This run uses the ASAP7 PDK with modified .lib files. The gates' delay, capacitance and power values were changed, so the results differ from those of the original ASAP7. The other PDK files (.lef, .gds, wire RC) are unchanged.

[config.mk]
export PLATFORM = asap7
export DESIGN_NAME = dragon_length_scheduler_flat
export DESIGN_NICKNAME = d
export VERILOG_FILES = /design/src/rtl/dragon_length_scheduler_pkg.sv /design/src/rtl/dragon_length_scheduler_if.sv /design/src/rtl/dragon_length_scheduler_frame_tick_gen.sv /design/src/rtl/dragon_length_scheduler.sv /design/src/flat_wrapper.sv
export SDC_FILE = /design/constraint.sdc
export NUM_CORES = 1
export LEC_CHECK = 0
export BC_NLDM_LIB_FILES = /design/modified/asap7sc7p5t_AO_RVT_FF_nldm_211120.lib /design/modified/asap7sc7p5t_INVBUF_RVT_FF_nldm_220122.lib /design/modified/asap7sc7p5t_OA_RVT_FF_nldm_211120.lib /design/modified/asap7sc7p5t_SIMPLE_RVT_FF_nldm_211120.lib /design/modified/asap7sc7p5t_SEQ_RVT_FF_nldm_220123.lib
export BUFFER_PORTS_ARGS = -buffer_cell BUFx2_ASAP7_75t_R
export CAP_MARGIN = 20
export CORE_MARGIN = 1
export CORE_UTILIZATION = 50
export CORNER = BC
export CTS_BUF_LIST = BUFx16f_ASAP7_75t_R
export DETAILED_ROUTE_END_ITERATION = 10
export GPL_TIMING_DRIVEN = 0
export PLACE_DENSITY_LB_ADDON = 0.05
export SLEW_MARGIN = 10
export SYNTH_ARGS = -nofsm -noshare
export SYNTH_HDL_FRONTEND = slang
export SYNTH_SLANG_ARGS = --single-unit
[constraint.sdc]
# times in ps, capacitances in fF
create_clock -name clk -period 248 [get_ports clk]
set_input_delay 12.4 -clock clk [delete_from_list [all_inputs] [get_ports clk]]
set_output_delay 12.4 -clock clk [all_outputs]
set_load 2 [all_outputs]
[src/rtl/dragon_length_scheduler_pkg.sv]
// Shared definitions for the dragon length scheduler and the segment datapath.
// Holds command codes, FSM encodings, widths and the length limits.
package dragon_pkg;

    localparam int unsigned CNT_W  = 6;
    localparam int unsigned LEN_W  = 3;
    localparam int unsigned PEND_W = 3;

    localparam int unsigned MAX_LEN_DEF = 7;
    localparam int unsigned MIN_LEN_DEF = 1;

    localparam logic [1:0] CMD_NONE   = 2'b00;
    localparam logic [1:0] CMD_GROW   = 2'b01;
    localparam logic [1:0] CMD_SHRINK = 2'b10;

    localparam logic [1:0] ST_IDLE  = 2'd0;
    localparam logic [1:0] ST_GRANT = 2'd1;
    localparam logic [1:0] ST_GAP   = 2'd2;

    // Saturating request counter update; a simultaneous inc and dec cancel out.
    function automatic logic [PEND_W-1:0] pend_next(input logic [PEND_W-1:0] cur,
                                                    input logic inc,
                                                    input logic dec);
        logic [PEND_W-1:0] nxt;
        nxt = cur;
        if (inc && !dec && (cur != '1)) begin
            nxt = cur + PEND_W'(1);
        end else if (dec && !inc) begin
            nxt = cur - PEND_W'(1);
        end
        return nxt;
    endfunction

endpackage

[src/rtl/dragon_length_scheduler_if.sv]
// Game-event / datapath bus of the dragon length scheduler.
// The master side is the game logic, the slave side is the scheduler.
interface dragon_length_scheduler_if;
    import dragon_pkg::*;

    logic                vsync;
    logic                en;
    logic                grow_req;
    logic                shrink_req;
    logic [1:0]          States;
    logic [CNT_W-1:0]    movement_counter;
    logic                move_tick;
    logic [LEN_W-1:0]    dragon_len;
    logic [PEND_W-1:0]   pend_grow;
    logic [PEND_W-1:0]   pend_shrink;
    logic                drop_pulse;
    logic                dead;

    modport master (
        output vsync, en, grow_req, shrink_req,
        input  States, movement_counter, move_tick, dragon_len,
               pend_grow, pend_shrink, drop_pulse, dead
    );

    modport slave (
        input  vsync, en, grow_req, shrink_req,
        output States, movement_counter, move_tick, dragon_len,
               pend_grow, pend_shrink, drop_pulse, dead
    );

endinterface

[src/rtl/dragon_length_scheduler_frame_tick_gen.sv]
// vsync synchronizer, frame edge detect and wrapping movement counter.
// Reusable by every mover that steps on the frame-derived movement period.
module frame_tick_gen
    import dragon_pkg::*;
#(
    parameter int unsigned MOVE_PERIOD = 20
) (
    input  logic             clk,
    input  logic             reset,
    input  logic             vsync_i,
    input  logic             en_i,
    input  logic             restart_i,
    output logic [CNT_W-1:0] movement_counter_o,
    output logic             move_tick_o
);

    logic             sync1_q, sync2_q, edge_q;
    logic [CNT_W-1:0] cnt_q, cnt_d;
    logic             tick_q, tick_d;
    logic             frame_tick;

    assign frame_tick = sync2_q & ~edge_q;

    always_comb begin
        cnt_d  = cnt_q;
        tick_d = 1'b0;
        if (restart_i) begin
            cnt_d = '0;
        end else if (en_i && frame_tick) begin
            if (cnt_q == CNT_W'(MOVE_PERIOD)) begin
                cnt_d  = '0;
                tick_d = 1'b1;
            end else begin
                cnt_d = cnt_q + CNT_W'(1);
            end
        end
    end

    always_ff @(posedge clk or posedge reset) begin
        if (reset) begin
            sync1_q <= 1'b0;
            sync2_q <= 1'b0;
            edge_q  <= 1'b0;
            cnt_q   <= '0;
            tick_q  <= 1'b0;
        end else begin
            sync1_q <= vsync_i;
            sync2_q <= sync1_q;
            edge_q  <= sync2_q;
            cnt_q   <= cnt_d;
            tick_q  <= tick_d;
        end
    end

    assign movement_counter_o = cnt_q;
    assign move_tick_o        = tick_q;

endmodule

[src/rtl/dragon_length_scheduler.sv]
// Arbitrates grow/shrink game events into one datapath command per movement step
// and tracks the committed dragon body length.
module dragon_length_scheduler
    import dragon_pkg::*;
#(
    parameter int unsigned MOVE_PERIOD = 20,
    parameter int unsigned MAX_LEN     = MAX_LEN_DEF,
    parameter int unsigned MIN_LEN     = MIN_LEN_DEF,
    parameter int unsigned INIT_LEN    = 1,
    parameter int unsigned GAP_CYCLES  = 2
) (
    input  logic                     clk,
    input  logic                     reset,
    dragon_length_scheduler_if.slave bus
);

    localparam int unsigned GAP_W = (GAP_CYCLES > 1) ? $clog2(GAP_CYCLES) : 1;

    logic              en_q, en_rise;
    logic [1:0]        state_q, state_d;
    logic [GAP_W-1:0]  gap_q, gap_d;
    logic              rr_last_q, rr_last_d;       // 1: last round-robin winner was shrink
    logic              sel_shrink_q, sel_shrink_d;
    logic [PEND_W-1:0] pg_q, pg_d, ps_q, ps_d;
    logic [LEN_W-1:0]  len_q, len_d;
    logic [1:0]        cmd_q, cmd_d;
    logic              drop_q, drop_d, dead_q, dead_d;
    logic              move_tick;
    logic [CNT_W-1:0]  movement_counter;
    logic              inc_g, inc_s, dec_g, dec_s, sel;

    assign en_rise = bus.en & ~en_q;

    frame_tick_gen #(
        .MOVE_PERIOD(MOVE_PERIOD)
    ) u_frame_tick_gen (
        .clk                (clk),
        .reset              (reset),
        .vsync_i            (bus.vsync),
        .en_i               (bus.en),
        .restart_i          (en_rise),
        .movement_counter_o (movement_counter),
        .move_tick_o        (move_tick)
    );

    // The grant decision is taken on move_tick so States is registered in the GRANT cycle;
    // the pending counter is consumed at the end of GRANT.
    always_comb begin
        state_d      = state_q;
        gap_d        = gap_q;
        rr_last_d    = rr_last_q;
        sel_shrink_d = sel_shrink_q;
        pg_d         = pg_q;
        ps_d         = ps_q;
        len_d        = len_q;
        cmd_d        = CMD_NONE;
        drop_d       = 1'b0;
        dead_d       = dead_q;
        inc_g        = bus.grow_req & ~dead_q;
        inc_s        = bus.shrink_req & ~dead_q;
        dec_g        = 1'b0;
        dec_s        = 1'b0;
        sel          = 1'b0;

        if (!bus.en) begin
            state_d = ST_IDLE;
            gap_d   = '0;
            pg_d    = '0;
            ps_d    = '0;
            if (en_q) begin
                dead_d = 1'b0;
            end
        end else begin
            if (en_rise) begin
                len_d  = LEN_W'(INIT_LEN);
                dead_d = 1'b0;
            end
            case (state_q)
                ST_IDLE: begin
                    if (move_tick && !dead_q && ((pg_q != '0) || (ps_q != '0))) begin
                        if ((pg_q != '0) && (ps_q != '0)) begin
                            sel       = ~rr_last_q;
                            rr_last_d = sel;
                        end else begin
                            sel = (ps_q != '0);
                        end
                        sel_shrink_d = sel;
                        state_d      = ST_GRANT;
                        if (!sel) begin
                            if (len_q < LEN_W'(MAX_LEN)) begin
                                cmd_d = CMD_GROW;
                                len_d = len_q + LEN_W'(1);
                            end else begin
                                drop_d = 1'b1;
                            end
                        end else if (len_q > LEN_W'(MIN_LEN)) begin
                            cmd_d = CMD_SHRINK;
                            len_d = len_q - LEN_W'(1);
                        end else begin
                            drop_d = 1'b1;
                            dead_d = 1'b1;
                        end
                    end
                end
                ST_GRANT: begin
                    dec_g   = ~sel_shrink_q;
                    dec_s   = sel_shrink_q;
                    gap_d   = '0;
                    state_d = dead_q ? ST_IDLE : ST_GAP;
                end
                ST_GAP: begin
                    if (gap_q == GAP_W'(GAP_CYCLES - 1)) begin
                        state_d = ST_IDLE;
                    end else begin
                        gap_d = gap_q + GAP_W'(1);
                    end
                end
                default: begin
                    state_d = ST_IDLE;
                end
            endcase
            pg_d = pend_next(pg_q, inc_g, dec_g);
            ps_d = pend_next(ps_q, inc_s, dec_s);
        end
    end

    always_ff @(posedge clk or posedge reset) begin
        if (reset) begin
            en_q         <= 1'b0;
            state_q      <= ST_IDLE;
            gap_q        <= '0;
            rr_last_q    <= 1'b1;
            sel_shrink_q <= 1'b0;
            pg_q         <= '0;
            ps_q         <= '0;
            len_q        <= LEN_W'(INIT_LEN);
            cmd_q        <= CMD_NONE;
            drop_q       <= 1'b0;
            dead_q       <= 1'b0;
        end else begin
            en_q         <= bus.en;
            state_q      <= state_d;
            gap_q        <= gap_d;
            rr_last_q    <= rr_last_d;
            sel_shrink_q <= sel_shrink_d;
            pg_q         <= pg_d;
            ps_q         <= ps_d;
            len_q        <= len_d;
            cmd_q        <= cmd_d;
            drop_q       <= drop_d;
            dead_q       <= dead_d;
        end
    end

    assign bus.States           = cmd_q;
    assign bus.movement_counter = movement_counter;
    assign bus.move_tick        = move_tick;
    assign bus.dragon_len       = len_q;
    assign bus.pend_grow        = pg_q;
    assign bus.pend_shrink      = ps_q;
    assign bus.drop_pulse       = drop_q;
    assign bus.dead             = dead_q;

endmodule
[src/flat_wrapper.sv]
// flat-port wrapper written by rule: the top's interface ports become plain ports
module dragon_length_scheduler_flat import dragon_pkg::*;
#(
    parameter int unsigned MOVE_PERIOD = 20,
    parameter int unsigned MAX_LEN     = MAX_LEN_DEF,
    parameter int unsigned MIN_LEN     = MIN_LEN_DEF,
    parameter int unsigned INIT_LEN    = 1,
    parameter int unsigned GAP_CYCLES  = 2
)
  (clk, reset, bus_vsync, bus_en, bus_grow_req, bus_shrink_req, bus_States, bus_movement_counter, bus_move_tick, bus_dragon_len, bus_pend_grow, bus_pend_shrink, bus_drop_pulse, bus_dead);
  dragon_length_scheduler_if bus_i ();
  input  logic clk;
  input  logic reset;
  input wire logic [$bits(bus_i.vsync)-1:0] bus_vsync;
  input wire logic [$bits(bus_i.en)-1:0] bus_en;
  input wire logic [$bits(bus_i.grow_req)-1:0] bus_grow_req;
  input wire logic [$bits(bus_i.shrink_req)-1:0] bus_shrink_req;
  output wire logic [$bits(bus_i.States)-1:0] bus_States;
  output wire logic [$bits(bus_i.movement_counter)-1:0] bus_movement_counter;
  output wire logic [$bits(bus_i.move_tick)-1:0] bus_move_tick;
  output wire logic [$bits(bus_i.dragon_len)-1:0] bus_dragon_len;
  output wire logic [$bits(bus_i.pend_grow)-1:0] bus_pend_grow;
  output wire logic [$bits(bus_i.pend_shrink)-1:0] bus_pend_shrink;
  output wire logic [$bits(bus_i.drop_pulse)-1:0] bus_drop_pulse;
  output wire logic [$bits(bus_i.dead)-1:0] bus_dead;
  assign bus_i.vsync = bus_vsync;
  assign bus_i.en = bus_en;
  assign bus_i.grow_req = bus_grow_req;
  assign bus_i.shrink_req = bus_shrink_req;
  assign bus_States = bus_i.States;
  assign bus_movement_counter = bus_i.movement_counter;
  assign bus_move_tick = bus_i.move_tick;
  assign bus_dragon_len = bus_i.dragon_len;
  assign bus_pend_grow = bus_i.pend_grow;
  assign bus_pend_shrink = bus_i.pend_shrink;
  assign bus_drop_pulse = bus_i.drop_pulse;
  assign bus_dead = bus_i.dead;
  dragon_length_scheduler #(.MOVE_PERIOD(MOVE_PERIOD), .MAX_LEN(MAX_LEN), .MIN_LEN(MIN_LEN), .INIT_LEN(INIT_LEN), .GAP_CYCLES(GAP_CYCLES)) u_core (.clk(clk), .reset(reset), .bus(bus_i));
endmodule
[asap7_excerpts/config.mk]
# Some lines of asap7/config.mk
# The design's config.mk overrides what is set with ?=.
export DONT_USE_CELLS          = *x1p*_ASAP7* *xp*_ASAP7*
export DONT_USE_CELLS          += SDF* ICG*
export PLACE_DENSITY ?= 0.60
export MIN_ROUTING_LAYER       ?= M2
export MIN_CLK_ROUTING_LAYER   ?= M4
export MAX_ROUTING_LAYER       ?= M7
[asap7_excerpts/tech.lef]
# Some lines of asap7/lef/asap7_tech_1x_201209.lef
LAYER M2
  TYPE ROUTING ;
  DIRECTION HORIZONTAL ;
  WIDTH 0.018 ;
  PITCH 0.045 0.036 ;
END M2
LAYER M3
  TYPE ROUTING ;
  DIRECTION VERTICAL ;
  PITCH 0.036 ;
  WIDTH 0.018 ;
END M3
LAYER M4
  TYPE ROUTING ;
  DIRECTION HORIZONTAL ;
  PITCH 0.048 ;
  WIDTH 0.024 ;
END M4
LAYER M5
  TYPE ROUTING ;
  DIRECTION VERTICAL ;
  PITCH 0.048 ;
  WIDTH 0.024 ;
END M5
LAYER M6
  TYPE ROUTING ;
  DIRECTION HORIZONTAL ;
  PITCH 0.064 ;
  WIDTH 0.032 ;
END M6
LAYER M7
  TYPE ROUTING ;
  DIRECTION VERTICAL ;
  PITCH 0.064 ;
  WIDTH 0.032 ;
  TYPE ROUTING ;
  DIRECTION VERTICAL ;
END M7
# Some lines of asap7/lef/asap7sc7p5t_28_R_1x_220121a.lef
SITE asap7sc7p5t
  CLASS CORE ;
  SIZE 0.054 BY 0.270 ;
END asap7sc7p5t
[asap7_excerpts/setRC.tcl]
# Some lines of asap7/setRC.tcl
# Resistance in kohm and capacitance in fF, per um of wire. Final timing uses extracted values instead.
set_layer_rc -layer M2 -resistance 4.62311E-02 -capacitance 1.84542E-01
set_layer_rc -layer M3 -resistance 3.63251E-02 -capacitance 1.53955E-01
set_layer_rc -layer M4 -resistance 2.03083E-02 -capacitance 1.89434E-01
set_layer_rc -layer M5 -resistance 1.93005E-02 -capacitance 1.71593E-01
set_layer_rc -layer M6 -resistance 1.18619E-02 -capacitance 1.76146E-01
set_layer_rc -layer M7 -resistance 1.25311E-02 -capacitance 1.47030E-01
set_wire_rc -signal -resistance 3.23151E-02 -capacitance 1.73323E-01
set_wire_rc -clock -resistance 5.13971E-02 -capacitance 1.44549E-01
[asap7_excerpts/modified/cells.lib]
/* Modified .lib (not the original ASAP7 values) */
/* An excerpt, not the whole library; the values are the modified ones that the flow read. Cells:
   for some kinds of gate, the type with the most instances after synthesis of the first run. It
   also covers part of the worst setup path after layout of the first run. Delay tables are given
   for some arcs of that path, cut to the rows and columns near its slews and loads. Where several
   tables fit an arc's edges, the slowest sets its delay; tables that set no delay on this path are
   left out. The other tables are samples, cut to their first index points. All files have the units
   and conditions of the first. Everything else is left out. */
/* /design/modified/asap7sc7p5t_AO_RVT_FF_nldm_211120.lib (modified) */
library (asap7sc7p5t_AO_RVT_FF_nldm_211120) {
  delay_model : table_lookup;
  capacitive_load_unit (1,ff);
  leakage_power_unit : "1pW";
  time_unit : "1ps";
  voltage_unit : "1V";
  nom_voltage : 0.77;
  lu_table_template (delay_template_7x7_x1) {
    variable_1 : input_net_transition;
    variable_2 : total_output_net_capacitance;
  }
  cell (AO21x1_ASAP7_75t_R) {
    area : 0.08748;
    leakage_power () {
      value : 106.62;
    }
    pin (Y) {
      direction : output;
      function : "(A1 * A2) + (B)";
    }
    pin (A1) {
      direction : input;
      capacitance : 0.533207;
    }
    pin (A2) {
      direction : input;
      capacitance : 0.545389;
    }
    pin (B) {
      direction : input;
      capacitance : 0.545638;
    }
  }
  cell (AO221x1_ASAP7_75t_R) {
    area : 0.1458;
    pin (Y) {
      direction : output;
      function : "(A1 * A2) + (B1 * B2) + (C)";
      timing () {
        related_pin : "C";
        timing_sense : positive_unate;
        timing_type : combinational;
        when : "(A1 * !A2 * !B1 * !B2)";
        cell_rise (delay_template_7x7_x1) {
          index_1 ("5, 10");
          index_2 ("0.72, 1.44");
          values ( \
            "9.5713, 11.162", \
            "10.7293, 12.3172" \
          );
        }
      }
    }
    pin (A1) {
      direction : input;
      capacitance : 0.450982;
    }
    pin (A2) {
      direction : input;
      capacitance : 0.421582;
    }
    pin (B1) {
      direction : input;
      capacitance : 0.490574;
    }
    pin (B2) {
      direction : input;
      capacitance : 0.462324;
    }
    pin (C) {
      direction : input;
      capacitance : 0.459594;
    }
  }
}
/* /design/modified/asap7sc7p5t_INVBUF_RVT_FF_nldm_220122.lib (modified) */
library (asap7sc7p5t_INVBUF_RVT_FF_nldm_211120) {
  lu_table_template (delay_template_7x7_x1) {
    variable_1 : input_net_transition;
    variable_2 : total_output_net_capacitance;
  }
  power_lut_template (power_template_7x7_x1) {
    variable_1 : input_transition_time;
    variable_2 : total_output_net_capacitance;
  }
  cell (BUFx3_ASAP7_75t_R) {
    area : 0.08748;
    leakage_power () {
      value : 183.956;
    }
    pin (Y) {
      direction : output;
      function : "A";
      timing () {
        related_pin : "A";
        timing_sense : positive_unate;
        timing_type : combinational;
        cell_rise (delay_template_7x7_x1) {
          index_1 ("5, 10, 20");
          index_2 ("1.44, 2.88");
          values ( \
            "9.27928, 10.6166", \
            "10.5022, 11.8221", \
            "12.6604, 13.996" \
          );
        }
      }
    }
    pin (A) {
      direction : input;
      capacitance : 0.617227;
    }
  }
  cell (INVx1_ASAP7_75t_R) {
    area : 0.04374;
    leakage_power () {
      value : 50.2289;
    }
    pin (Y) {
      direction : output;
      function : "!A";
      timing () {
        related_pin : "A";
        timing_sense : negative_unate;
        timing_type : combinational;
        cell_rise (delay_template_7x7_x1) {
          index_1 ("10, 20, 40");
          index_2 ("0.72, 1.44, 2.88");
          values ( \
            "6.08402, 8.07062, 11.5811", \
            "7.99143, 10.6302, 14.7884", \
            "10.656, 14.1553, 19.7254" \
          );
        }
      }
      internal_power () {
        related_pin : "A";
        rise_power (power_template_7x7_x1) {
          index_1 ("5, 10");
          index_2 ("0.72, 1.44, 2.88");
          values ( \
            "0.0905461, 0.0932541, 0.0954761", \
            "0.0871804, 0.0888102, 0.0904597" \
          );
        }
      }
    }
    pin (A) {
      direction : input;
      capacitance : 0.74525;
    }
  }
}
/* /design/modified/asap7sc7p5t_OA_RVT_FF_nldm_211120.lib (modified) */
library (asap7sc7p5t_OA_RVT_FF_nldm_211120) {
  lu_table_template (delay_template_7x7_x1) {
    variable_1 : input_net_transition;
    variable_2 : total_output_net_capacitance;
  }
  cell (OA211x2_ASAP7_75t_R) {
    area : 0.11664;
    pin (Y) {
      direction : output;
      function : "(A1 * B * C) + (A2 * B * C)";
      timing () {
        related_pin : "A2";
        timing_sense : positive_unate;
        timing_type : combinational;
        cell_rise (delay_template_7x7_x1) {
          index_1 ("10, 20, 40");
          index_2 ("1.44, 2.88");
          values ( \
            "14.4813, 16.5411", \
            "16.5206, 18.5664", \
            "19.5206, 21.618" \
          );
        }
      }
    }
    pin (A1) {
      direction : input;
      capacitance : 0.546578;
    }
    pin (A2) {
      direction : input;
      capacitance : 0.576123;
    }
    pin (B) {
      direction : input;
      capacitance : 0.441387;
    }
    pin (C) {
      direction : input;
      capacitance : 0.451734;
    }
  }
  cell (OAI21x1_ASAP7_75t_R) {
    area : 0.11664;
    leakage_power () {
      value : 118.131;
    }
    pin (Y) {
      direction : output;
      function : "(!A1 * !A2) + (!B)";
    }
    pin (A1) {
      direction : input;
      capacitance : 1.2516;
    }
    pin (A2) {
      direction : input;
      capacitance : 1.08971;
    }
    pin (B) {
      direction : input;
      capacitance : 1.39268;
    }
  }
}
/* /design/modified/asap7sc7p5t_SIMPLE_RVT_FF_nldm_211120.lib (modified) */
library (asap7sc7p5t_SIMPLE_RVT_FF_nldm_250407) {
  lu_table_template (delay_template_7x7) {
    variable_1 : input_net_transition;
    variable_2 : total_output_net_capacitance;
  }
  power_lut_template (power_template_7x7) {
    variable_1 : input_transition_time;
    variable_2 : total_output_net_capacitance;
  }
  cell (AND3x1_ASAP7_75t_R) {
    area : 0.08748;
    cell_leakage_power : 63.1927;
    leakage_power () {
      value : 63.1927;
    }
    pin (Y) {
      direction : output;
      function : "(A * B * C)";
      timing () {
        related_pin : "A";
        timing_sense : positive_unate;
        timing_type : combinational;
        cell_rise (delay_template_7x7) {
          index_1 ("5, 10, 20, 40");
          index_2 ("0.72, 1.44, 2.88");
          values ( \
            "12.0258, 13.9803, 17.3177", \
            "12.9845, 14.9281, 18.2604", \
            "14.8849, 16.8388, 20.1815", \
            "17.4448, 19.4183, 22.8472" \
          );
        }
      }
      internal_power () {
        related_pin : "C";
        rise_power (power_template_7x7) {
          index_1 ("5, 10");
          index_2 ("0.72, 1.44, 2.88");
          values ( \
            "0.217275, 0.223175, 0.230296", \
            "0.210868, 0.216705, 0.223847" \
          );
        }
      }
    }
    pin (A) {
      direction : input;
      capacitance : 0.653322;
    }
    pin (B) {
      direction : input;
      capacitance : 0.612447;
    }
    pin (C) {
      direction : input;
      capacitance : 0.645417;
    }
  }
  cell (FAx1_ASAP7_75t_R) {
    area : 0.20412;
    cell_leakage_power : 167.244;
    leakage_power () {
      value : 167.244;
    }
    pin (CON) {
      direction : output;
      function : "(!A * !B) + (!A * !CI) + (!B * !CI)";
      timing () {
        related_pin : "CI";
        timing_sense : negative_unate;
        timing_type : combinational;
        when : "(A * !B)";
        cell_fall (delay_template_7x7) {
          index_1 ("5, 10, 20");
          index_2 ("0.72, 1.44");
          values ( \
            "9.34082, 11.925", \
            "10.5728, 13.1771", \
            "13.0434, 15.73" \
          );
        }
      }
    }
    pin (SN) {
      direction : output;
      function : "(A * B * !CI) + (A * !B * CI) + (!A * B * CI) + (!A * !B * !CI)";
    }
    pin (A) {
      direction : input;
      capacitance : 2.12501;
    }
    pin (B) {
      direction : input;
      capacitance : 2.33166;
    }
    pin (CI) {
      direction : input;
      capacitance : 1.71734;
    }
  }
  cell (NAND2x1_ASAP7_75t_R) {
    area : 0.08748;
    cell_leakage_power : 64.9903;
    leakage_power () {
      value : 64.9903;
    }
    pin (Y) {
      direction : output;
      function : "(!A) + (!B)";
      timing () {
        related_pin : "B";
        timing_sense : negative_unate;
        timing_type : combinational;
        cell_rise (delay_template_7x7) {
          index_1 ("10, 20, 40");
          index_2 ("1.44, 2.88");
          values ( \
            "6.24733, 8.75083", \
            "8.0892, 10.8768", \
            "10.7037, 14.3633" \
          );
        }
      }
    }
    pin (A) {
      direction : input;
      capacitance : 0.981872;
    }
    pin (B) {
      direction : input;
      capacitance : 0.9833;
    }
  }
  cell (NOR2x1_ASAP7_75t_R) {
    area : 0.08748;
    cell_leakage_power : 46.7904;
    leakage_power () {
      value : 46.7904;
    }
    pin (Y) {
      direction : output;
      function : "(!A * !B)";
      timing () {
        related_pin : "A";
        timing_sense : negative_unate;
        timing_type : combinational;
        cell_rise (delay_template_7x7) {
          index_1 ("5, 10, 20");
          index_2 ("0.72, 1.44");
          values ( \
            "6.38392, 8.16131", \
            "7.53061, 9.36473", \
            "9.00791, 11.1947" \
          );
        }
      }
    }
    pin (A) {
      direction : input;
      capacitance : 0.99139;
    }
    pin (B) {
      direction : input;
      capacitance : 1.00481;
    }
  }
  cell (OR3x1_ASAP7_75t_R) {
    area : 0.08748;
    cell_leakage_power : 90.2803;
    leakage_power () {
      value : 90.2803;
    }
    pin (Y) {
      direction : output;
      function : "(A) + (B) + (C)";
      timing () {
        related_pin : "A";
        timing_sense : positive_unate;
        timing_type : combinational;
        cell_rise (delay_template_7x7) {
          index_1 ("5, 10, 20");
          index_2 ("0.72, 1.44, 2.88");
          values ( \
            "7.98842, 9.65288, 12.7726", \
            "9.11376, 10.7803, 13.9061", \
            "10.6509, 12.3414, 15.51" \
          );
        }
      }
    }
    pin (A) {
      direction : input;
      capacitance : 0.588326;
    }
    pin (B) {
      direction : input;
      capacitance : 0.551868;
    }
    pin (C) {
      direction : input;
      capacitance : 0.581641;
    }
  }
  cell (TIEHIx1_ASAP7_75t_R) {
    area : 0.04374;
    cell_leakage_power : 0.67458;
    leakage_power () {
      value : 0.67458;
    }
    pin (H) {
      direction : output;
      function : "1";
    }
  }
  cell (XNOR2x1_ASAP7_75t_R) {
    area : 0.17496;
    cell_leakage_power : 240.37;
    leakage_power () {
      value : 240.37;
    }
    pin (Y) {
      direction : output;
      function : "(A * B) + (!A * !B)";
      timing () {
        related_pin : "A";
        timing_sense : non_unate;
        timing_type : combinational;
        cell_rise (delay_template_7x7) {
          index_1 ("5, 10, 20");
          index_2 ("0.72, 1.44, 2.88");
          values ( \
            "8.30301, 10.5216, 14.7849", \
            "10.0593, 12.2361, 16.4959", \
            "12.8325, 15.531, 20.0828" \
          );
        }
      }
    }
    pin (A) {
      direction : input;
      capacitance : 1.56353;
    }
    pin (B) {
      direction : input;
      capacitance : 1.58029;
    }
  }
}
/* /design/modified/asap7sc7p5t_SEQ_RVT_FF_nldm_220123.lib (modified) */
library (asap7sc7p5t_SEQ_RVT_FF_nldm_220123) {
  lu_table_template (delay_template_7x7) {
    variable_1 : input_net_transition;
    variable_2 : total_output_net_capacitance;
  }
  power_lut_template (passive_power_template_7x1) {
    variable_1 : input_transition_time;
  }
  cell (DFFASRHQNx1_ASAP7_75t_R) {
    area : 0.37908;
    leakage_power () {
      value : 268.846;
    }
    pin (QN) {
      direction : output;
      function : "IQN";
      timing () {
        related_pin : "CLK";
        timing_sense : non_unate;
        timing_type : rising_edge;
        cell_rise (delay_template_7x7) {
          index_1 ("5, 10");
          index_2 ("2.88, 5.76");
          values ( \
            "31.0246, 37.5089", \
            "32.0484, 38.5313" \
          );
        }
      }
    }
    pin (CLK) {
      direction : input;
      capacitance : 0.618877;
      internal_power () {
        when : "(!D * !RESETN * !SETN * !QN)";
        rise_power (passive_power_template_7x1) {
          index_1 ("5, 10");
          values ( \
            "0.30774, 0.303287" \
          );
        }
      }
    }
    pin (D) {
      direction : input;
      capacitance : 0.766818;
    }
    pin (RESETN) {
      direction : input;
      capacitance : 0.987578;
    }
    pin (SETN) {
      direction : input;
      capacitance : 1.43229;
    }
    ff (IQN,IQNN) {
      clear : "!SETN";
      clocked_on : "CLK";
      next_state : "!D";
      preset : "!RESETN";
    }
  }
}
Results with the modified .lib:
Word level (Yosys, flattened, before mapping)
Index checks and enable logic that the tools add are counted.

storage, ports and cells
  flip-flop bits (word level) = 29
  output and inout bits = 20
  bits of input ports = 6

operators by class
  equality and inequality tests = 10
  $lt $le $gt $ge = 2
  mux-type cells = 53
  $add $sub $neg = 8
  bitwise operators = 9
  reductions and logical operators = 24

operators by type and width
  cell                   number
  $mux W3                12
  $mux W1                27
  $mux W2                9
  $mux W6                3
  $logic_and A1 B1 Y1    10
  $add A3 B1 Y3 const B  3
  $ne A3 B1 Y1 const B   3
  $sub A3 B1 Y3 const B  3
  $add A6 B1 Y6 const B  1
  $eq A6 B5 Y1 const B   1
  $ne A3 B2 Y1 const B   2
  $ne A3 B3 Y1 const B   2
  $pmux W2 S3            1
  $reduce_bool A3 Y1     2
  $logic_not A1 Y1       5
  $not A1 Y1             5
  $and A1 B1 Y1          4
  $reduce_and A4 Y1      1
  $reduce_bool A2 Y1     2
  $gt A3 B1 Y1 const B   1
  $lt A3 B3 Y1 const B   1
  $reduce_and A3 Y1      1
  $eq A2 B1 Y1 const B   1
  $eq A2 B2 Y1 const B   1
  other kinds (5)        5

Longest topological paths before layout
Gate-level depths: netlist of the first run.

  word-level depth = 10
  gate-level depth with buffers = 8
  mapped depth without buffers = 8

Modules after synthesis
Synthesis of the first run repeated with hierarchy kept, for this count alone.

unflattened totals
  cells, all modules = 188
  area total of the unflattened synthesis = 25.705 µm²

modules (own cells, without submodules)
  module                   times used  sequential area each (µm²)  cells an instance  area an instance (µm²)
  dragon_length_scheduler  1           7.203                       135                18.196
  frame_tick_gen           1           3.791                       53                 7.509

Least setup slack after synthesis of the first run
OpenSTA, ideal clock, no wires.

  kind = register to register
  from = register u_core.state_q[1]
  to = register u_core.ps_q[2] (netlist: u_core.bus.pend_shrink[2])
  stages on the path, launching flop included = 9
  path slack = 101.6 ps
  data required time = 238.1 ps
  arrival time = 136.6 ps
  setup time = 9.9 ps
  buffers on the path = 0
  cells stage by stage = DFFASRHQNx1 > INVx1 > OA33x2 > NAND2x1 > FAx1 > INVx1 > AND3x1 > OA211x2 > AO221x1

between the ends
  word-level cells in the longest chain between the ends = 8
  elaborated cells on any way between the ends = 10
  classes of those cells = eq/ne (2); mux (4); reduce/logical (4)

ends and longest elaborated chain
  item                               line                               RTL
  from (decl)                        dragon_length_scheduler.sv:20      logic [1:0] state_q, state_d;
  from (signal assigned)             dragon_length_scheduler.sv:142     state_q <= state_d;
  $eq A2 B1 Y1 *                     dragon_length_scheduler.sv:78      case (state_q)
  $mux W1 *                          dragon_length_scheduler.sv:78
  $mux W1 *                          dragon_length_scheduler.sv:65      if (!bus.en) begin
  $logic_not A1 Y1                   dragon_length_scheduler_pkg.sv:26  if (inc && !dec && (cur != '1)) begin
  $logic_and A1 B1 Y1 (2 in series)  dragon_length_scheduler_pkg.sv:26
  $mux W3                            dragon_length_scheduler_pkg.sv:26
  $mux W3                            dragon_length_scheduler.sv:65
  to (signal assigned)               dragon_length_scheduler.sv:147     ps_q <= ps_d;
  to (decl)                          dragon_length_scheduler.sv:24      logic [PEND_W-1:0] pg_q, pg_d, ps_q, ps_d;

Every way passes the cells marked *; elsewhere a longest branch is shown, timed or not. The select of a mux whose other input is x is not followed.
A chain may end at the register's enable or synchronous reset.

Worst setup path in the final report of the first run
Same ends and word-level chain as after synthesis.

The excerpt's cells in the synthesized netlist of the first run
instances and area
  cell type                      number  total area (µm²)
  INVx1                          30      1.312
  DFFASRHQNx1                    29      10.993
  AND3x1                         15      1.312
  AO21x1                         8       0.700
  OR3x1                          7       0.612
  OAI21x1                        6       0.700
  NAND2x1                        6       0.525
  NOR2x1                         5       0.437
  AO221x1                        4       0.583
  OA211x2                        4       0.467
  BUFx3                          4       0.350
  XNOR2x1                        3       0.525
  FAx1                           1       0.204
  TIEHIx1                        1       0.044
  types not in the excerpt (28)  56      6.561
  total                          179     25.325

Cell delays on the worst setup path of the routed design of the first run
With extracted wires. A load is pins plus wire; the timer also models wire resistance, so a delay can differ from the table's value at that load.

launch
  kind = register to register
  clock arrival at the launching flip-flop = 23.5 ps

arcs
  cell type    arc        transitions   input wire delay (ps)  input transition (ps)  fanout  load (fF)  cell delay (ps)
  DFFASRHQNx1  CLK -> QN  rise -> rise  0.0                    6.1                    6       4.54       34.7
  INVx1        A -> Y     rise -> fall  0.5                    26.1                   4       2.92       14.4
  OA33x2       B1 -> Y    fall -> fall  0.3                    18.7                   5       4.87       25.0
  NAND2x1      B -> Y     fall -> rise  0.6                    16.3                   1       1.77       8.0
  FAx1         CI -> CON  rise -> fall  0.1                    10.4                   1       0.77       10.8
  INVx1        A -> Y     fall -> rise  0.0                    17.6                   2       1.86       11.1
  AND3x1       A -> Y     rise -> rise  0.1                    14.5                   2       1.64       16.2
  OA211x2      A2 -> Y    rise -> rise  0.1                    10.9                   1       0.62       13.5
  AO221x1      C -> Y     rise -> rise  0.0                    5.5                    1       0.82       9.9

at the end point
  arrival time = 169.0 ps
  data required time = 262.7 ps
  path slack = 93.8 ps

Results with the modified .lib:
==> metrics.txt, run 1 <==
Worst R2R Setup Slack 94 ps; drt first pass iters 4; Tot Pwr approximately 0.00052 W; pin count of the biggest net entering global routing 30; R2R cell count 8; layout cell share with drive strength beyond 1 0.324; Final Cycle Share 0.622; Sw Pwr 0.000184 W; max-cap violations 0; ys flop type DFFASRHQNx1; outcome complete, no violations; Routed Antenna Nets 0; Inst Count DP 284; clock insertion delay at the later pin of the skew report 24 ps; drt drc 0; H-tree depth 2; row cnt 26; non-filler cells, final 296; distinct cell type count after synthesis between 40 and 50; Comb power frac 0.247; reg-to-reg startpoint u_core.state_q[1]$_DFFE_PP0P_; share of the synthesized area in the top cell type 0.434; mean post-synth cell area 0.141 um2; number of DRC markers in iteration 0 47; CP max stage delay roughly 35 ps; final setup fails 0; hold path depth 2; FMAX 6.48 GHz; die height 9.12 um; WL final 459 um; post-DR vias/cell 6.15; YS warnings 1; Max IR drop VDD approximately 4.3 mV; Critical Path RT 263 ps; all-layer global routing usage 0.0749; wire length on M3 242 um; total negative slack 0 ps; FF-to-FF End u_core.bus.pend_shrink[2]$_DFFE_PP0P_; core area between 40 and 50 um2; relative slew slack 0.682; CP dominant cell by count INVx1; clock buffer depth 2; crit-path leading delay family compound AO/OA/AOI/OAI gates; Seq/Total Area, Yosys 0.434; routed length on M4 31 um; HP Start bus_en; Crit. End Element flop; CP arrival 169 ps; vias in the first global route 1,746; Hold Vio Cnt, Final 0; Final Max Slew Viols 0; clock transition at the registers of the reported paths 7 ps; GPL Wtd Cong between 0.5 and 0.6; WL M2 about 170 um; Internal approximately 0.00034 W; Die ar. between 80 and 90 um2; ANT cells 0; skew final between 1.5 and 2 ps; CTS tree done; CTS Root Cell BUFx16f; CP max FO 6; first-pass GRT wire length 765 um; synth top area cells DFFASRHQNx1, AND3x1, INVx1, AO21x1, OAI21x1; WHS Endpoint u_core.en_q$_DFF_PP0_; Final Critical Period roughly 150 ps; CP Cell Sequence INVx1, OA33x2, NAND2x1, FAx1, INVx1, AND3x1, OA211x2, AO221x1; fin nets 250; Mapped Area between 20 and 30 um2; hpwl dp roughly 340 um; WL/cell 1.55 um; unrepaired setup endpoints after global routing false; Hold Crit Class primary input to flop; register bit total from synthesis 29; slowest CP cell DFFASRHQNx1; critical path class flop to flop; Initial Util 0.510; Post-Synthesis Cells around 180; gr ovfl total 0; cell taking the most area after synthesis DFFASRHQNx1; Buffers & Inverters on Critical Path 2; sequential power share 0.260; PortBufs 25; switching share of power 0.352; I/O pin count 26; # resized after CTS 0; asr flop ratio synth 1.00; clock network power share 0.492; Die X 9.12 um; via count about 1,800; startpoint types flop; Area growth syn-to-layout 27.0%; Hold WS 3.44 ps; leak pwr 21.8 nW; CTS sink count 29; Power Density 16,200 mW/mm2; clock buffer count from CTS 5; Least-Margin Pin Slew 102 ps
placed cells by master, fill, tap and decap left out, types with 2 or more instances in the layout:
master	instances
AO32x1	3
DFFASRHQNx1	29
NOR2x1	5
BUFx16f	5
AOI21x1	4
AND3x1	15
OA211x2	4
INVx1	30
TIEHIx1	29
INVx2	4
OA21x2	5
BUFx2	31
AND4x1	3
OR2x2	2
OR4x1	3
AND2x2	7
OR3x1	7
XNOR2x1	3
NAND2x1	6
AO221x1	4
AO21x1	8
OAI21x1	6
XNOR2x2	2
OR5x1	3
BUFx6f	2
NAND3x1	2
BUFx3	4
cells by family after synthesis:
group           count (synthesis)  share of synthesized area
compound gates                 39                      0.188
xor+xnor                        6                     0.0397
fa+ha+maj                       2                     0.0132
buf+inv                        43                     0.0984
flops                          29                      0.434
other cells                     1                    0.00173
simple gates                   59                      0.225
area by class of cell:
type | instances | area [um2]
fill | 276 | 17.5
tap | 52 | 1.52
tie | 29 | 1.27
timing repair buffer | 29 | 2.30
clock buffer | 5 | 1.60
multi-input combinational | 106 | 11.8
inverter | 33 | 1.52
sequential | 29 | 11.0
clock inverter | 3 | 0.190
buffer | 10 | 0.977
worst register-to-register path, stage delays in order (launching register included):
cell,delay (ps)
DFFASRHQNx1,35
INVx1,15
OA33x2,25
NAND2x1,9
FAx1,11
INVx1,11
AND3x1,16
OA211x2,14
AO221x1,10
metrics by stage:
step | instance area [um2] | util | worst slack (ps)
3_5_place_dp | 29.9 | 0.602 | 94.6
4_1_cts | 31.9 | 0.642 | 94.2
5_1_grt | 32.2 | 0.648 | 88.0
3_3_place_gp | 29.9 | 0.602 | 95.6
6_report | 32.2 | 0.648 | 93.8
2_1_floorplan | 26.6 | - | 102
Yosys cell counts (5+ instances only):
library cell,n
OR3x1,7
OAI21x1,6
DFFASRHQNx1,29
NOR2x1,5
INVx1,30
AND2x2,7
OA21x2,5
NAND2x1,6
AND3x1,15
AO21x1,8
worst max path at each step:
stage	start	end	slack [ps]	cells after the start
floorplan	u_core.state_q[1]$_DFFE_PP0P_	u_core.bus.pend_shrink[2]$_DFFE_PP0P_	102	8
global route	u_core.state_q[1]$_DFFE_PP0P_	u_core.bus.pend_shrink[2]$_DFFE_PP0P_	88	8
detailed placement	u_core.state_q[1]$_DFFE_PP0P_	u_core.bus.pend_shrink[2]$_DFFE_PP0P_	95	8
global placement	u_core.state_q[1]$_DFFE_PP0P_	u_core.bus.pend_shrink[2]$_DFFE_PP0P_	96	8
CTS	u_core.state_q[1]$_DFFE_PP0P_	u_core.bus.pend_shrink[2]$_DFFE_PP0P_	94	8
finish	u_core.state_q[1]$_DFFE_PP0P_	u_core.bus.pend_shrink[2]$_DFFE_PP0P_	94	8
metal layers:
| layer | vias up | global-route usage | share of wire |
|---|---|---|---|
| M1 | 705 | - | - |
| M2 | 1004 | 0.157 | 0.36 |
| M3 | 89 | 0.155 | 0.53 |
| M4 | 22 | 0.0257 | 0.068 |
| M5 | 0 | 0.0269 | 0.041 |
| M6 | 0 | 0 | 0 |
| M7 | - | 0 | 0 |
registers in the layout, indices dropped and copies added (netlist names):
register                                    count
u_core.u_frame_tick_gen.sync1_q                 1
u_core.u_frame_tick_gen.edge_q                  1
u_core.u_frame_tick_gen.move_tick_o             1
u_core.u_frame_tick_gen.sync2_q                 1
u_core.bus.dead                                 1
u_core.bus.pend_shrink                          3
u_core.bus.States                               2
u_core.state_q                                  2
u_core.bus.dragon_len                           3
u_core.gap_q                                    1
u_core.bus.drop_pulse                           1
u_core.sel_shrink_q                             1
u_core.en_q                                     1
u_core.bus.pend_grow                            3
u_core.u_frame_tick_gen.movement_counter_o      6
u_core.rr_last_q                                1
power groups by stage:
stage / logic, W / clock network, W / registers [W]
CTS: 0.000127 / 0.000258 / 0.000136
detailed placement: 0.000126 / 0 / 0.000137
finish: 0.000129 / 0.000257 / 0.000136
global placement: 0.000124 / 0 / 0.000137
floorplan: 0.000104 / 0 / 0.000136
global route: 0.000136 / 0.000263 / 0.000136
timing repair:
action | in CTS | in global routing
setup buffers | 0 | 0
hold endpoints to repair | 2 | 0
hold buffers | 3 | 0
(Power assumes the default switching activity.)
==> inputs of run 2 (changes only) <==
- clock period: 248 -> 140 ps (I/O delays scaled with it)
Results with the modified .lib:
==> run 2 against run 1 <==
Against the previous run:
- clock skew increased by 0.068 ps
- hold slack got worse by 0.74 ps
- register-to-register slack got worse by 93 ps
- core utilization increased by 0.68 points
- global-route usage grew 0.26 points
- critical endpoint unchanged
- wire length grew 2.4%
- die area stayed put
==> metrics.txt, run 2 (same netlist as run 1, synthesis figures left out) <==
leak pwr 22.5 nW; HP Start bus_vsync; Hold Crit Class primary input to flop; slowest CP cell DFFASRHQNx1; Tot Pwr approximately 0.00093 W; drt first pass iters 3; WL final 470 um; fillcell total 271; WL/cell 1.57 um; routed length on M4 approximately 43 um; Sw Pwr 0.000325 W; Internal 0.000601 W; PortBufs 25; Die ar. a little over 80 um2; CTS tree done; CTS sink count 29; unrepaired setup endpoints after global routing true; Max IR drop VDD just under 9 mV; I/O pin count 26; clock buffer count from CTS 5; clock insertion delay at the later pin of the skew report around 25 ps; relative slew slack 0.679; Least-Margin Pin Slew 103 ps; GPL Wtd Cong 0.518; clock network power share 0.489; critical path class flop to flop; wire length on M3 243 um; Final Critical Period 140 ps; core area 49.7 um2; layout cell share with drive strength beyond 1 0.332; vias in the first global route 1,754; max-cap violations 0; Crit. End Element flop; setup slack at placement -10.9 ps; clock transition at the registers of the reported paths 6 ps; GR M2 Demand/Resource 0.172; row cnt 26; ANT cells 0; M4 GRT Util 0.0283; Routed Antenna Nets 0; most used routing layer M2; fin nets about 250; Critical Path RT 155 ps; CP Launch Point u_core.bus.pend_shrink[0]$_DFFE_PP0P_; fin util 0.654; post-DR vias/cell 6.24; gr ovfl total 0; CP max FO 4; CTS Root Cell BUFx16f; Comb power frac 0.252; switching share of power 0.351; first-pass GRT wire length 792 um; pin count of the biggest net entering global routing 30; Area growth syn-to-layout 28.3%; commonest cells after routing, fill and taps aside BUFx2, INVx1, DFFASRHQNx1, TIEHIx1, AND3x1; final setup fails 0; die height a little over 9 um; H-tree depth 2; hpwl dp 336 um; FMAX around 7 GHz; Hold Vio Cnt, Final 0; startpoint types flop; via count 1,866; grt M3 use 0.152; Setup WS post-layout ~0.43 ps; CP arrival between 150 and 200 ps; outcome complete, no violations; number of DRC markers in iteration 0 21; total negative slack 0 ps; commonest non-fill, non-tap cell in the layout BUFx2; max reg flops 6; sequential power share 0.260; Power Density 28,500 mW/mm2; all-layer global routing usage 0.0775; Final Cycle Share 0.997; skew final approximately 1.6 ps; Die X 9.12 um; CP max stage delay between 30 and 40 ps; clock buffer depth 2; WL M2 166 um; Initial Util 0.510; CP Cell Sequence OA33x2, NAND2x1, FAx1, INVx1, AND3x1, OA211x2, AO221x1; Final Max Slew Viols 0; drt drc 0; reg-to-reg startpoint u_core.bus.pend_shrink[0]$_DFFE_PP0P_
==> run 2: cell types whose count changed in the layout (fill, tap and decap cells not counted), sizes merged <==
| cell | previous run | this run |
|---|---|---|
| BUF | 44 | 47 |
==> run 2: area by class of cell <==
cell class | instances | area, um2 | share of cell area
buffer | 10 | 0.991 | 0.0305
multi-input combinational | 106 | 11.9 | 0.365
clock buffer | 5 | 1.60 | 0.0493
timing repair buffer | 32 | 2.55 | 0.0785
inverter | 33 | 1.53 | 0.0471
sequential | 29 | 11.0 | 0.338
tap | 52 | 1.52 | 0.0467
tie | 29 | 1.27 | 0.0390
clock inverter | 3 | 0.190 | 0.00583
==> run 2: final timing paths <==
path,depth (start not counted),slack [ps],endpoint
setup / recovery,7,0.4,u_core.bus.pend_shrink[2]$_DFFE_PP0P_
hold / removal,3,3,u_core.u_frame_tick_gen.sync1_q$_DFF_PP0_
setup reg to reg,7,0.4,u_core.bus.pend_shrink[2]$_DFFE_PP0P_
hold reg to reg,1,23,u_core.u_frame_tick_gen.sync2_q$_DFF_PP0_
max in group asynchronous,3,79,u_core.rr_last_q$_DFFE_PP1P_
min in group asynchronous,2,13,u_core.u_frame_tick_gen.sync1_q$_DFF_PP0_
==> run 2: worst max-delay path, delay by kind of cell, from the launching register on <==
family | cells | cell delay [ps]
flops | 1 | 34
fa+ha+maj | 1 | 11
buf+inv | 1 | 11
simple gates | 2 | 24
compound gates | 3 | 48
==> run 2: power groups by stage <==
stage	Sequential [W]	Clock [W]	Combinational [W]
global route	0.000242	0.000468	0.000244
finish	0.000240	0.000453	0.000233
detailed placement	0.000243	0	0.000224
CTS	0.000241	0.000457	0.000229
floorplan	0.000240	0	0.000185
global placement	0.000243	0	0.000220
==> run 2: through the flow <==
stage          cells  instance area (um2)  hold WS, ps
2_1_floorplan    207                 26.6        0.319
3_3_place_gp     284                 29.9         9.26
3_5_place_dp     284                 29.9         9.26
4_1_cts          298                 32.2         1.96
5_1_grt          299                 32.5         1.89
6_report         299                 32.5         2.69
==> run 2: layer usage <==
layer  part of all wire  vias up
M1                    -      709
M6                    0        0
M4                0.091       23
M7                    0        -
M3                 0.52      109
M5                0.038        0
M2                 0.35     1025
==> run 2: what timing repair did <==
action / CTS / global route
cloned: 0 / 0
hold buffers: 4 / 0
resized for setup: 1 / 1
hold endpoints to repair: 2 / 0
endpoints found under the setup margin: 2 / 1
setup buffers: 2 / 0
pin swaps: 1 / 0
==> inputs of run 3 (changes only) <==
- PLACE_DENSITY: unset -> 0.75
- PLACE_DENSITY_LB_ADDON: 0.05 -> unset
Results with the modified .lib:
==> run 3 against run 2 <==
Against the previous run:
- core utilization up 0.12 points
- wire length down 0.43%
- critical path depth up 1
- critical path type unchanged
- largest cell class unchanged
==> metrics.txt, run 3 (same netlist as run 1, synthesis figures left out) <==
outcome complete, no violations; core area 49.7 um2; Power Density 28,500 mW/mm2; row cnt 26; via count 1,852; Final Max Slew Viols 0; max-cap violations 0; skew final 1.89 ps; WL/cell about 1.6 um; Die ar. roughly 83 um2; die height between 9 and 10 um; relative slew slack 0.373; ANT cells 0; Hold Crit Class primary input to flop; Critical Path RT 161 ps; Hold WS around 2.1 ps; Die X between 9 and 10 um; max reg flops 6; critical path class flop to flop; CTS tree done; pin count of the biggest net entering global routing 30; Final Cycle Share 0.987; Inst Count DP 284; number of DRC markers in iteration 0 19; fin nets 255; final setup fails 0; H-tree depth 2; I/O pin count 26; vias in the first global route 1,757; Least-Margin Pin Slew 201 ps; all-layer global routing usage 0.0746; setup slack at placement -10.8 ps; Final Critical Period ~140 ps; Area growth syn-to-layout 28.6%; Initial Util 0.510; CP max FO 4; Worst R2R Setup Slack 2 ps; hold path depth 3; Crit. End Element flop; CTS Root Cell BUFx16f; layout cell share with drive strength beyond 1 0.345; startpoint types flop; clock buffer depth 2; non-filler cells, final 301; first-pass GRT wire length 764 um; clock buffer count from CTS 5; commonest cells after routing, fill and taps aside BUFx2, INVx1, DFFASRHQNx1, TIEHIx1, AND3x1; Max IR drop VDD 10.7 mV; Hold Vio Cnt, Final 0; R2R cell count 8; leak pwr about 23 nW; commonest non-fill, non-tap cell in the layout BUFx2; PortBufs 25; clock transition at the registers of the reported paths 7 ps; fillcell total 278; WL final 468 um; CTS sink count 29; FMAX 7.23 GHz; drt drc 0; gr ovfl total 0; post-DR vias/cell between 6 and 7; Setup WS post-layout ~1.8 ps; unrepaired setup endpoints after global routing true; Routed Antenna Nets 0; CP arrival around 160 ps; clock insertion delay at the later pin of the skew report 25 ps; drt first pass iters 3; hpwl dp around 330 um; GPL Wtd Cong 0.521
run 3: cell count changes in the layout (fill, tap and decap cells not counted), sizes merged:
cell | previous run | this run
BUF | 47 | 49
run 3: area by class of cell:
class | count | area [um2] | area share
buffer | 10 | 0.991 | 0.0305
clock buffer | 5 | 1.60 | 0.0493
clock inverter | 3 | 0.190 | 0.00582
inverter | 33 | 1.53 | 0.0470
multi-input combinational | 106 | 11.9 | 0.366
sequential | 29 | 11.0 | 0.338
tap | 52 | 1.52 | 0.0466
tie | 29 | 1.27 | 0.0390
timing repair buffer | 34 | 2.55 | 0.0784
run 3: critical path, cell delays in order, from the launching register on:
cell and delay (ps):
DFFASRHQNx1 33, OA33x2 26, NAND2x2 7, FAx1 11, INVx1 10, BUFx3 11, AOI21x1 5, OA211x2 16
AO221x1 16
run 3: where the power goes:
group / internal (W) / leakage [nW] / switching [W]
clock: 0.000291 / 2.48 / 0.000161
combinational: 0.0000899 / 15.7 / 0.000146
sequential: 0.000221 / 4.41 / 0.0000187
total: 0.000602 / 22.6 / 0.000326
run 3: path summary, 6_finish.rpt:
check                                                          start                                                         to
min reg2reg                u_core.u_frame_tick_gen.sync1_q$_DFF_PP0_                  u_core.u_frame_tick_gen.sync2_q$_DFF_PP0_
max in group asynchronous                                      reset                       u_core.bus.dragon_len[0]$_DFFE_PP1P_
max reg2reg                    u_core.bus.pend_shrink[2]$_DFFE_PP0P_                      u_core.bus.pend_shrink[2]$_DFFE_PP0P_
min                                                        bus_vsync                  u_core.u_frame_tick_gen.sync1_q$_DFF_PP0_
max                            u_core.bus.pend_shrink[2]$_DFFE_PP0P_                      u_core.bus.pend_shrink[2]$_DFFE_PP0P_
min in group asynchronous                                      reset  u_core.u_frame_tick_gen.movement_counter_o[4]$_DFFE_PP0P_
run 3: routing by layer:
metal | global-route usage | up-vias | routed length (um) | part of all wire
M7 | 0 | - | 0 | 0
M5 | 0.0274 | 0 | 19 | 0.041
M6 | 0 | 0 | 0 | 0
M2 | 0.159 | 1031 | 173 | 0.37
M3 | 0.154 | 86 | 243 | 0.52
M4 | 0.0231 | 22 | 33 | 0.071
M1 | - | 713 | - | -
run 3: per-stage QoR:
step | utilization | instance area, um2 | power, W | TNS, ps
6_report | 0.656 | 32.6 | 0.000928 | 0
2_1_floorplan | - | 26.6 | 0.000425 | -3.81
4_1_cts | 0.650 | 32.3 | 0.000926 | 0
5_1_grt | 0.656 | 32.6 | 0.000953 | -1.20
3_5_place_dp | 0.602 | 29.9 | 0.000467 | -12.1
3_3_place_gp | 0.602 | 29.9 | 0.000464 | -9.14
run 3: timing repair:
item | CTS | global route
endpoints found under the hold margin | 2 | 0
hold buffers | 4 | 0
pin swaps | 1 | 5
endpoints found under the setup margin | 2 | 1
setup buffers | 3 | 2
resized for setup | 1 | 2
